$ cat src/rtl/instr_load_sequencer.sv
// Instruction load/run sequencer: assembles UART frames into RAM write fields,
// then steps the RAM read address through a valid/done handshake with the executor.
// Optional build macro FRAME_CHECKSUM_EN adds a trailing XOR checksum byte per frame.
module instr_load_sequencer #(
  parameter int unsigned NUMBER_OF_INSTRUCTIONS = 4,
  parameter int unsigned TIMEOUT_CYCLES         = 10000
) (
  input  logic        clk,
  input  logic        rst,
  input  logic [7:0]  rx_data,
  input  logic        rx_valid,
  input  logic        start,
  input  logic        exec_done,
  output logic [7:0]  opcode,
  output logic [7:0]  sel,
  output logic [7:0]  op1h,
  output logic [7:0]  op1l,
  output logic [7:0]  op2h,
  output logic [7:0]  op2l,
  output logic        load,
  output logic [11:0] addr,
  output logic        instr_valid,
  output logic [11:0] loaded_cnt,
  output logic        busy,
  output logic        prog_done,
  output logic        frame_err
);

`ifdef FRAME_CHECKSUM_EN
  localparam int unsigned FRAME_BYTES = 7;
`else
  localparam int unsigned FRAME_BYTES = 6;
`endif
  localparam int unsigned FIELDS = 6;
  localparam int unsigned IDX_W  = 3;
  localparam int unsigned CNT_W  = 12;
  localparam int unsigned TMO_W  = (TIMEOUT_CYCLES > 1) ? $clog2(TIMEOUT_CYCLES) : 1;

  typedef enum logic [2:0] {
    S_COLLECT = 3'd0,
    S_LOAD    = 3'd1,
    S_FETCH   = 3'd2,
    S_WAIT    = 3'd3,
    S_EXEC    = 3'd4
  } state_e;

  state_e                   state_q, state_d;
  logic [FIELDS-1:0][7:0]   fields_q, fields_d;
  logic [IDX_W-1:0]         byte_idx_q, byte_idx_d;
  logic [TMO_W-1:0]         tmo_q, tmo_d;
  logic [CNT_W-1:0]         loaded_cnt_q, loaded_cnt_d;
  logic [CNT_W-1:0]         addr_q, addr_d;
  logic                     load_q, load_d;
  logic                     instr_valid_q, instr_valid_d;
  logic                     busy_q, busy_d;
  logic                     prog_done_q, prog_done_d;
  logic                     frame_err_q, frame_err_d;

  logic run_req_c;
  logic rx_take_c;
  logic frame_last_c;
  logic frame_ok_c;
  logic exec_last_c;

  // A run request wins over a coincident byte; bytes are only accepted while loading.
  assign run_req_c    = start && (state_q == S_COLLECT) && (byte_idx_q == '0)
                        && (loaded_cnt_q != '0);
  assign rx_take_c    = rx_valid && !run_req_c
                        && ((state_q == S_COLLECT) || (state_q == S_LOAD));
  assign frame_last_c = rx_take_c && (byte_idx_q == IDX_W'(FRAME_BYTES - 1));
  assign exec_last_c  = (addr_q == (loaded_cnt_q - CNT_W'(1)));

`ifdef FRAME_CHECKSUM_EN
  logic [7:0] csum_c;
  always_comb begin
    csum_c = '0;
    for (int i = 0; i < FIELDS; i++) csum_c = csum_c ^ fields_q[i];
  end
  assign frame_ok_c = (csum_c == rx_data);
`else
  assign frame_ok_c = 1'b1;
`endif

  // State register
  always_ff @(posedge clk) begin
    if (!rst) state_q <= S_COLLECT;
    else      state_q <= state_d;
  end

  // Next-state logic
  always_comb begin
    state_d = state_q;
    case (state_q)
      S_COLLECT: begin
        if (run_req_c)         state_d = S_FETCH;
        else if (frame_last_c) state_d = S_LOAD;
      end
      S_LOAD:  state_d = S_COLLECT;
      S_FETCH: state_d = S_WAIT;
      S_WAIT:  state_d = S_EXEC;
      S_EXEC: begin
        if (exec_done) state_d = exec_last_c ? S_COLLECT : S_FETCH;
      end
      default: state_d = S_COLLECT;
    endcase
  end

  // Output / datapath next values
  always_comb begin
    fields_d      = fields_q;
    byte_idx_d    = byte_idx_q;
    tmo_d         = tmo_q;
    loaded_cnt_d  = loaded_cnt_q;
    addr_d        = addr_q;
    load_d        = 1'b0;
    instr_valid_d = instr_valid_q;
    prog_done_d   = prog_done_q;
    frame_err_d   = frame_err_q;
    busy_d        = (state_d == S_FETCH) || (state_d == S_WAIT) || (state_d == S_EXEC);

    if (rx_take_c) begin
      for (int i = 0; i < FIELDS; i++) begin
        if (byte_idx_q == IDX_W'(i)) fields_d[i] = rx_data;
      end
      byte_idx_d = frame_last_c ? '0 : byte_idx_q + IDX_W'(1);
      tmo_d      = '0;
    end else if ((state_q == S_COLLECT) && (byte_idx_q != '0) && (TIMEOUT_CYCLES != 0)) begin
      // Partial frame idle too long: drop it but keep the previous fields.
      if (tmo_q == TMO_W'(TIMEOUT_CYCLES - 1)) begin
        tmo_d       = '0;
        byte_idx_d  = '0;
        frame_err_d = 1'b1;
      end else begin
        tmo_d = tmo_q + TMO_W'(1);
      end
    end

    if (frame_last_c) begin
      if (frame_ok_c && (loaded_cnt_q < CNT_W'(NUMBER_OF_INSTRUCTIONS))) begin
        load_d       = 1'b1;
        loaded_cnt_d = loaded_cnt_q + CNT_W'(1);
      end else begin
        frame_err_d = 1'b1;
      end
    end

    if (run_req_c) begin
      addr_d      = '0;
      prog_done_d = 1'b0;
    end

    if (state_q == S_WAIT) instr_valid_d = 1'b1;

    if ((state_q == S_EXEC) && exec_done) begin
      instr_valid_d = 1'b0;
      if (exec_last_c) prog_done_d = 1'b1;
      else             addr_d      = addr_q + CNT_W'(1);
    end
  end

  // Datapath and output registers
  always_ff @(posedge clk) begin
    if (!rst) begin
      fields_q      <= '0;
      byte_idx_q    <= '0;
      tmo_q         <= '0;
      loaded_cnt_q  <= '0;
      addr_q        <= '0;
      load_q        <= 1'b0;
      instr_valid_q <= 1'b0;
      busy_q        <= 1'b0;
      prog_done_q   <= 1'b0;
      frame_err_q   <= 1'b0;
    end else begin
      fields_q      <= fields_d;
      byte_idx_q    <= byte_idx_d;
      tmo_q         <= tmo_d;
      loaded_cnt_q  <= loaded_cnt_d;
      addr_q        <= addr_d;
      load_q        <= load_d;
      instr_valid_q <= instr_valid_d;
      busy_q        <= busy_d;
      prog_done_q   <= prog_done_d;
      frame_err_q   <= frame_err_d;
    end
  end

  assign opcode      = fields_q[0];
  assign sel         = fields_q[1];
  assign op1h        = fields_q[2];
  assign op1l        = fields_q[3];
  assign op2h        = fields_q[4];
  assign op2l        = fields_q[5];
  assign load        = load_q;
  assign addr        = addr_q;
  assign instr_valid = instr_valid_q;
  assign loaded_cnt  = loaded_cnt_q;
  assign busy        = busy_q;
  assign prog_done   = prog_done_q;
  assign frame_err   = frame_err_q;

endmodule

$ cat config.mk
export PLATFORM = ihp-sg13g2
export DESIGN_NAME = instr_load_sequencer
export DESIGN_NICKNAME = d
export VERILOG_FILES = /design/src/rtl/instr_load_sequencer.sv
export SDC_FILE = /design/constraint.sdc
export NUM_CORES = 1
export LEC_CHECK = 0
export BUFFER_PORTS_ARGS = -buffer_cell sg13g2_buf_2
export CAP_MARGIN = 30
export CORE_ASPECT_RATIO = 1.2
export CORE_UTILIZATION = 55
export DETAILED_ROUTE_END_ITERATION = 8
export PLACE_DENSITY = 0.91
export SLEW_MARGIN = 20
export SYNTH_ARGS = -nofsm -noshare
export SYNTH_HDL_FRONTEND = slang
export SYNTH_SLANG_ARGS = --single-unit
export TNS_END_PERCENT = 10
$ cat constraint.sdc
create_clock -name clk -period 3.2 [get_ports clk]
set_clock_uncertainty 0.1 [all_clocks]
set_input_delay 0.8 -clock clk [delete_from_list [all_inputs] [get_ports clk]]
set_output_delay 0.8 -clock clk [all_outputs]
set_load 0.01 [all_outputs]
==> results of run 1 <==
## critical path, cell delays in order, from the launching register on
cell and delay (ps):
dfrbpq_1 250, nor4_2 310, nand3_1 170, nand4_1 100, and3_1 210, nand2_2 120
nor3_2 100, buf_1 160, buf_1 190, nand2b_1 110, a21oi_1 70
## worst min-delay path by stage
stage,start,to,cells past startpoint,slack [ps]
finish,op1l[7],op1l[7],2,200
global route,opcode[1],opcode[1],2,220
CTS,op1l[7],op1l[7],2,210
detailed placement,op1l[7],op1l[7],2,200
global placement,op1l[7],op1l[7],2,190
floorplan,byte_idx_q[2],byte_idx_q[2],2,200
## power groups by stage
stage,sequential [mW],clock (mW),combinational [mW]
after floorplan,1.68,0,0.0565
after global placement,1.68,0,0.0850
after detailed placement,1.68,0,0.0879
after CTS,1.67,0.712,0.0883
after global routing,1.67,0.754,0.102
final,1.67,0.696,0.0910
## cells by family (layout without fill, tap and decap cells)
kind of cell | Yosys count | count (layout) | synth area share
mux | 8 | 8 | 0.0165
xor+xnor | 30 | 30 | 0.0494
flops | 97 | 97 | 0.539
compound gates | 76 | 76 | 0.0821
simple gates | 256 | 256 | 0.261
buf+inv | 50 | 162 | 0.0518
other cells | 1 | 97 | 0.000823
## flip-flops by register name, summed over array words and instances, names as in the netlist
| name | flops |
|---|---|
| addr | 12 |
| busy | 1 |
| byte_idx_q | 3 |
| frame_err | 1 |
| instr_valid | 1 |
| load | 1 |
| loaded_cnt | 12 |
| op1h | 8 |
| op1l | 8 |
| op2h | 8 |
| op2l | 8 |
| opcode | 8 |
| prog_done | 1 |
| sel | 8 |
| state_q | 3 |
| tmo_q | 14 |
## metal layers
layer | up-vias | GRT usage
Metal3 | 133 | 0.123
Metal5 | - | 0
Metal4 | 0 | 0.00235
Metal1 | 2094 | -
Metal2 | 1792 | 0.239
## stage by stage
step           area (sq um)  instances  worst slack (ps)  hold slack (ps)   util
3_5_place_dp          10100        694              1110              197  0.647
5_1_grt               10600        726              1020              223  0.677
6_report              10600        726              1180              205  0.677
3_3_place_gp          10100        694              1200              193  0.647
4_1_cts               10600        726              1200              208  0.677
2_1_floorplan          9520        614              1330              202      -
## synthesized netlist by cell type, types with 5 or more instances
master	number	area, sq um
a21oi_1	62	562
and2_1	17	154
and3_1	5	63.5
buf_1	26	189
buf_8	5	118
dfrbpq_1	97	4750
inv_1	12	65.3
mux2_1	8	145
nand2_1	69	501
nand2b_1	55	499
nand3_1	19	172
nand3b_1	5	63.5
nor2_1	46	334
nor3_1	9	81.6
nor4_1	5	54.4
nor4_2	7	152
o21ai_1	5	45.4
xnor2_1	16	232
xor2_1	14	203
## layout make-up
class                      instances  area (sq um)
sequential                        97          4750
clock buffer                      17           392
multi-input combinational        370          3600
timing repair buffer             118          1020
fill                             751          5060
clock inverter                    15          81.6
tie                               97           704
inverter                          12          65.3
## layout by cell type, fill, tap and decap left out
cell type,synthesis,layout
nand4_1,4,4
a21o_1,4,4
xor2_1,14,14
dfrbpq_1,97,97
buf_2,3,89
nor2b_1,4,4
buf_8,5,16
nand2_2,1,1
buf_4,4,1
and4_1,1,1
or2_1,3,3
nand3b_1,5,5
nor2_2,1,1
nor4_2,7,7
a21oi_1,62,62
and2_1,17,17
tiehi,1,97
o21ai_1,5,5
or4_1,1,1
nand2_1,69,69
a22oi_1,2,2
nand3_1,19,19
xnor2_1,16,16
nor2_1,46,46
and3_1,5,5
inv_1,12,27
nor3_1,9,9
a221oi_1,3,3
nor3_2,4,4
nor4_1,5,5
mux2_1,8,8
nand2b_1,55,55
buf_1,26,29
==> flow_summary.json, run 1 <==
{
  "cts_setup_buffers": 0,
  "place.gp.congestion": 0.535,
  "max_freq_mhz": 494,
  "die_height_microns": 174,
  "crit_arrival_ps": 2140,
  "power.density_nw_per_um2": 231,
  "max_slew_margin": 0.867,
  "n_antenna_cell": 0,
  "outcome": "finished, violations left",
  "crit_path_start_kind": "register",
  "worstMarginPinSlew_ps": 333,
  "violations": "max-fanout violations",
  "drcViolationCount": 0,
  "syn2layout_area_growth_pct": 20.4,
  "route.vias.total": 4019,
  "hold_path_class": "reg2reg",
  "synth-seq-cells": 97,
  "rr_startpoint": "loaded_cnt[2]",
  "wirelength_microns": 16900,
  "die_w_microns": 151,
  "cts.sinks": 97,
  "wl_metal3_microns": 6750,
  "highest_layer": "Metal4",
  "endpoint_kind": "register",
  "cts.clk_slew.worst_paths_ps": 40,
  "cts_root_buf": "buf_4",
  "track_usage": 0.0884,
  "p_clk_frac": 0.284,
  "pin_count": 90,
  "tapCellCount": 0,
  "synthCells": 518,
  "drtIter0Drc": 253,
  "p_sw_frac": 0.152,
  "wl_per_cell_microns": 23.3,
  "cts_buffers": 17,
  "core_sq_um": 15700,
  "cp-endpoint": "op1h[6]",
  "r2r_cells": 10,
  "wl_metal2_microns": 9300,
  "grt_overflow": 0,
  "synth_warnings": 1,
  "cp_max_fo": 8,
  "ys_seq_area_frac": 0.539,
  "antenna_found_initial": 0,
  "drive_above_1_share": 0.164,
  "num_rows": 36,
  "drtAntennaViolNets": 0,
  "p_comb_frac": 0.037,
  "report.final.slew_viol_count": 0,
  "fin_crit_sh": 0.632,
  "crit_required_ps": 3310,
  "cp-startpoint": "loaded_cnt[2]",
  "start_util": 0.563,
  "p_seq_frac": 0.679,
  "crit_type": "reg2reg",
  "postCtsResizedCells": 0,
  "nNetsFinal": 726,
  "vias_per_cell": 5.54,
  "clockBufferDepth": 2,
  "die-area_sq_um": 26200,
  "intPower_mw": 2.08,
  "grt_pass1_vias": 3996,
  "min_period_ps": 2020,
  "rsz0062_at_grt": "no",
  "peakVddDrop_mv": 2.65,
  "synthFlopType": "dfrbpq_1",
  "tns_ps": 0,
  "cts.hold.buffers_added": 0,
  "r2r_slack_ps": 1180,
  "maxCapViolCount": 0,
  "syn-mean-instance-area_sq_um": 17.0,
  "hold_violations": 0,
  "setup_viol": 0,
  "worstReg2RegEnd": "op1h[6]",
  "portBuffers": 89,
  "grt_pass1_wl_microns": 26500,
  "tritoncts": "built",
  "dp_hpwl_microns": 13500,
  "synth_area_sq_um": 8820,
  "wl_metal4_microns": 838,
  "grt_start_max_net_pins": 17,
  "drv_fanout": 1,
  "ys_types": 33,
  "first_pass_iters": 5,
  "htree_levels": 4,
  "leakagePower_nw": 370,
  "p_sw_mw": 0.373,
  "p_total_mw": 2.45,
  "clock_latency_ps": 340
}
No activity file was read; power rests on OpenSTA's default activity.
==> run 2: changes to the inputs <==
==> constraint.sdc (replaced) <==
create_clock -name clk -period 1.9 [get_ports clk]
set_clock_uncertainty 0.1 [all_clocks]
set_input_delay 0.475 -clock clk [delete_from_list [all_inputs] [get_ports clk]]
set_output_delay 0.475 -clock clk [all_outputs]
set_load 0.01 [all_outputs]
==> run 2 against run 1 <==
  * The run still ends with max-fanout violations unresolved
  * First-iteration DRC count is 1.6% lower
  * Total power increased by 69%
  * Clock power grew 70%
  * Maximum frequency increased by 8.7%
  * Wire length grew 7.5%
  * Via count is 3.0% higher
  * Sequential share of layout area decreased by 0.71 points
  * Worst setup slack got worse by 1100 ps
  * Sequential cell count is the same
  * Register-to-register slack worse by 1100 ps
  * Cell count grew 2.5%
  * Largest cell class unchanged
==> flow_summary.json, run 2 (synthesized netlist as in run 1, its figures left out) <==
{
  "grt_overflow": 0,
  "dpl_worst_slack_ps": 74.3,
  "crit_path_cell_trace": "nor4_2 > buf_2 > buf_1 > a21o_1 > a22oi_1 > nor2_1 > nor4_2 > buf_2 > nor4_2 > nand3_1 > mux2_1",
  "outcome": "finished, violations left",
  "multi_input_area_sq_um": 3620,
  "crit_slowest_cell": "dfrbpq_1",
  "wl_metal3_microns": 7020,
  "grt_start_max_net_pins": 17,
  "power.density_nw_per_um2": 385,
  "fin_crit_sh": 0.980,
  "clock_latency_ps": 340,
  "track_usage": 0.0940,
  "portBuffers": 89,
  "setup_viol": 0,
  "pin_count": 90,
  "p_total_mw": 4.15,
  "drv_fanout": 1,
  "peakVddDrop_mv": 9.53,
  "htree_levels": 4,
  "wl_per_cell_microns": 24.4,
  "endpoint_kind": "register",
  "cts_buffers": 17,
  "vias_per_cell": 5.56,
  "n_antenna_cell": 0,
  "largest_register_ffs": 14,
  "slowest_delay_ps": 240,
  "worstMarginPinSlew_ps": 301,
  "leakagePower_nw": 362,
  "antenna_found_initial": 0,
  "hold_violations": 0,
  "dp_hpwl_microns": 14200,
  "nNetsFinal": 744,
  "drtIter0Drc": 249,
  "report.final.slew_viol_count": 0,
  "hold_path_class": "reg2reg",
  "die_w_microns": 151,
  "path_buf_inv": 3,
  "max_slew_margin": 0.880,
  "cts.sinks": 97,
  "tapCellCount": 0,
  "rsz0062_at_grt": "yes",
  "crit_type": "reg2reg",
  "wl_metal4_microns": 950,
  "maxCapViolCount": 0,
  "drtAntennaViolNets": 0,
  "drive_above_1_share": 0.172,
  "crit_path_start_kind": "register",
  "cts_root_buf": "buf_4",
  "wirelength_microns": 18200,
  "drcViolationCount": 0,
  "fin_ws_ps": 38.1,
  "wl_metal2_microns": 10200,
  "cp_max_fo": 7,
  "cp_common_cell": "nor4_2",
  "die_height_microns": 174,
  "core_sq_um": 15700,
  "crit_required_ps": 2020,
  "tritoncts": "built",
  "min_period_ps": 1860,
  "ff_latch_area_sq_um": 4750,
  "max_freq_mhz": 537,
  "route.vias.total": 4139,
  "die-area_sq_um": 26200,
  "fillers": 743,
  "cts.hold.buffers_added": 0,
  "fin_util": 0.688,
  "grt_pass1_vias": 4033,
  "violations": "max-fanout violations",
  "top_register": "tmo_q",
  "first_pass_iters": 4,
  "num_rows": 36,
  "syn2layout_area_growth_pct": 22.3,
  "crit_family": "simple AND/OR/NAND/NOR gates",
  "start_util": 0.563,
  "cts.clk_slew.worst_paths_ps": 40,
  "crit_arrival_ps": 1990,
  "clockBufferDepth": 2,
  "place.gp.congestion": 0.551,
  "layout_common_cells": "dfrbpq_1 (97), tiehi (97), buf_2 (95)",
  "grt_pass1_wl_microns": 28000
}
==> run 2: per-stage QoR <==
| step | setup TNS (ps) | hold WS (ps) | area [sq um] | cells |
|---|---|---|---|---|
| floorplan | 0 | 202 | 9520 | 614 |
| global placement | 0 | 191 | 10200 | 703 |
| detailed placement | 0 | 196 | 10200 | 703 |
| CTS | 0 | 207 | 10700 | 735 |
| global route | -176 | 212 | 10800 | 744 |
| finish | 0 | 202 | 10800 | 744 |
==> run 2: power breakdown <==
part,switching (mW),internal [mW],total (mW)
combinational,0.105,0.0549,0.160
sequential,0.0133,2.79,2.81
clock,0.523,0.660,1.18
==> run 2: final cells by class <==
class | count | share of cell area
tie | 97 | 0.0653
clock buffer | 17 | 0.0363
timing repair buffer | 136 | 0.109
sequential | 97 | 0.440
inverter | 12 | 0.00605
multi-input combinational | 370 | 0.335
clock inverter | 15 | 0.00757
==> run 2: worst paths after layout <==
| kind | cells after the start | startpoint | slack, ps | endpoint |
|---|---|---|---|---|
| setup reg to reg | 11 | loaded_cnt[3] | 40 | addr[11] |
| hold reg to reg | 2 | prog_done | 200 | prog_done |
| setup / recovery | 11 | loaded_cnt[3] | 40 | addr[11] |
| hold / removal | 2 | prog_done | 200 | prog_done |
==> run 2: worst reg2reg max path, stage delays in order (launching register included) <==
cell	delay [ps]
dfrbpq_1	240
nor4_2	150
buf_2	140
buf_1	90
a21o_1	110
a22oi_1	60
nor2_1	100
nor4_2	70
buf_2	110
nor4_2	220
nand3_1	180
mux2_1	170
==> run 2: what timing repair did <==
item / CTS / global route
setup endpoints to repair: 0 / 51
setup buffers: 0 / 9
gates resized for setup: 0 / 2
==> run 2: routing by layer <==
layer   share of wire  up-vias  track usage
Metal1              -     2137            -
Metal4          0.052        0      0.00403
Metal3           0.39      139        0.129
Metal5              0        -            0
Metal2           0.56     1863        0.255
==> run 3: changes to the inputs <==
--- a/config.mk
+++ b/config.mk
@@ -10,7 +10,7 @@
 export CORE_ASPECT_RATIO = 1.2
 export CORE_UTILIZATION = 55
 export DETAILED_ROUTE_END_ITERATION = 8
-export PLACE_DENSITY = 0.91
+export PLACE_DENSITY = 0.77
 export SLEW_MARGIN = 20
 export SYNTH_ARGS = -nofsm -noshare
 export SYNTH_HDL_FRONTEND = slang
==> run 3 against run 2 <==
  * The run still ends with max-fanout violations unresolved
  * Die area stayed put
  * Final area hardly changed
  * Sequential share of layout area is 0.075 points higher
  * Critical path type unchanged
  * Register-to-register slack hardly changed
  * Critical path depth is 1 lower
  * Non-clock buffer count is 1 higher
  * Cell count is 0.13% higher
  * Largest power group unchanged
  * Total power is 0.11% higher
  * Combinational power hardly changed
  * Via count is 4.7% lower
  * First-iteration DRC count is 8.4% lower
  * Clock power hardly changed
==> flow_summary.json, run 3 (synthesized netlist as in run 1, its figures left out) <==
{
  "htree_levels": 4,
  "fin_crit_sh": 0.978,
  "vias_per_cell": 5.30,
  "grt_pass1_wl_microns": 26500,
  "cp_max_fo": 6,
  "rsz0062_at_grt": "yes",
  "tritoncts": "built",
  "crit_slowest_cell": "nor4_2",
  "largest_register_ffs": 14,
  "max_slew_margin": 0.892,
  "maxCapViolCount": 0,
  "pin_count": 90,
  "finalHoldWorstSlack_ps": 206,
  "slowest_delay_ps": 260,
  "clockBufferDepth": 2,
  "crit_path_cell_trace": "buf_1 > xor2_1 > mux2_1 > a221oi_1 > o21ai_1 > nor4_2 > nor4_2 > buf_1 > nand3b_1 > a21oi_1",
  "n_antenna_cell": 0,
  "core_sq_um": 15700,
  "place.gp.congestion": 0.516,
  "grt_start_max_net_pins": 17,
  "crit_arrival_ps": 1970,
  "cts_root_buf": "buf_4",
  "clock_latency_ps": 340,
  "nNetsFinal": 745,
  "dpl_worst_slack_ps": 63.4,
  "endpoint_kind": "register",
  "hold_violations": 0,
  "setup_viol": 0,
  "start_util": 0.563,
  "drv_fanout": 1,
  "worstMarginPinSlew_ps": 271,
  "syn2layout_area_growth_pct": 22.3,
  "die_w_microns": 151,
  "power.density_nw_per_um2": 385,
  "peakVddDrop_mv": 7.93,
  "grt_overflow": 0,
  "num_rows": 36,
  "cts.clk_slew.worst_paths_ps": 40,
  "drcViolationCount": 0,
  "crit_path_start_kind": "register",
  "crit_family": "simple AND/OR/NAND/NOR gates",
  "dp_hpwl_microns": 13100,
  "fin_util": 0.688,
  "antenna_found_initial": 0,
  "gr-usage-metal2": 0.231,
  "top_register": "tmo_q",
  "die-area_sq_um": 26200,
  "hold_path_class": "reg2reg",
  "drive_above_1_share": 0.172,
  "leakagePower_nw": 360,
  "violations": "max-fanout violations",
  "cts_buffers": 17,
  "first_pass_iters": 4,
  "fin_ws_ps": 42.7,
  "layout_common_cells": "tiehi (97), dfrbpq_1 (93), buf_2 (92)",
  "report.final.slew_viol_count": 0,
  "cts.hold.buffers_added": 0,
  "use_metal4": 0.000840,
  "path_buf_inv": 2,
  "wl_per_cell_microns": 22.5,
  "grt_busiest_layer": "Metal2",
  "use_metal3": 0.135,
  "tapCellCount": 0,
  "crit_required_ps": 2010,
  "grt_pass1_vias": 4134,
  "max_freq_mhz": 538,
  "final_common_cell": "tiehi",
  "portBuffers": 89,
  "track_usage": 0.0894,
  "outcome": "finished, violations left",
  "drtIter0Drc": 228,
  "wirelength_microns": 16700,
  "crit_type": "reg2reg",
  "drtAntennaViolNets": 0,
  "route.vias.total": 3946,
  "min_period_ps": 1860,
  "cts.sinks": 97,
  "die_height_microns": 174
}
==> run 3: worst reg2reg max path: stages, from the launching register on <==
cell	delay [ps]
dfrbpq_1	210
buf_1	160
xor2_1	150
mux2_1	180
a221oi_1	100
o21ai_1	100
nor4_2	260
nor4_2	140
buf_1	100
nand3b_1	120
a21oi_1	110
==> run 3: report_power, final <==
| part | switching [mW] | internal (mW) | total [mW] |
|---|---|---|---|
| logic | 0.103 | 0.0565 | 0.160 |
| registers | 0.0105 | 2.79 | 2.80 |
| clock network | 0.530 | 0.660 | 1.19 |
| total | 0.644 | 3.51 | 4.15 |
==> run 3: stage by stage <==
step	cell area (sq um)	cells	power [mW]	TNS (ps)
final	10800	745	4.15	0
after global routing	10800	745	4.29	-219
after CTS	10700	738	4.18	0
after detailed placement	10200	706	2.99	0
after global placement	10200	706	2.99	0
after floorplan	9520	614	2.93	0
==> run 3: path summary, 6_finish.rpt <==
path	start	endpoint	slack, ps	cells after the start
worst max-delay path	loaded_cnt[1]	addr[7]	40	10
worst min-delay path	op2h[0]	op2h[0]	210	2
worst max register to register	loaded_cnt[1]	addr[7]	40	10
worst min register to register	op2h[0]	op2h[0]	210	2
==> run 3: area by class of cell <==
type | instances | area (sq um)
tie cells | 97 | 704
multi-input cells | 370 | 3610
fillers | 756 | 4890
clock buffers | 17 | 392
inverters | 12 | 65.3
repair buffers | 137 | 1180
flip-flops and latches | 97 | 4760
clock inverters | 15 | 81.6
==> run 3: layer usage <==
metal,vias up,wire [microns],share of wire
Metal5,-,0,0
Metal4,0,582,0.035
Metal3,74,6830,0.41
Metal2,1747,9340,0.56
Metal1,2125,-,-
==> run 3: repair_timing <==
item	CTS	global route
endpoints found under the setup margin	0	21
gates resized for setup	0	7
setup buffers	0	8
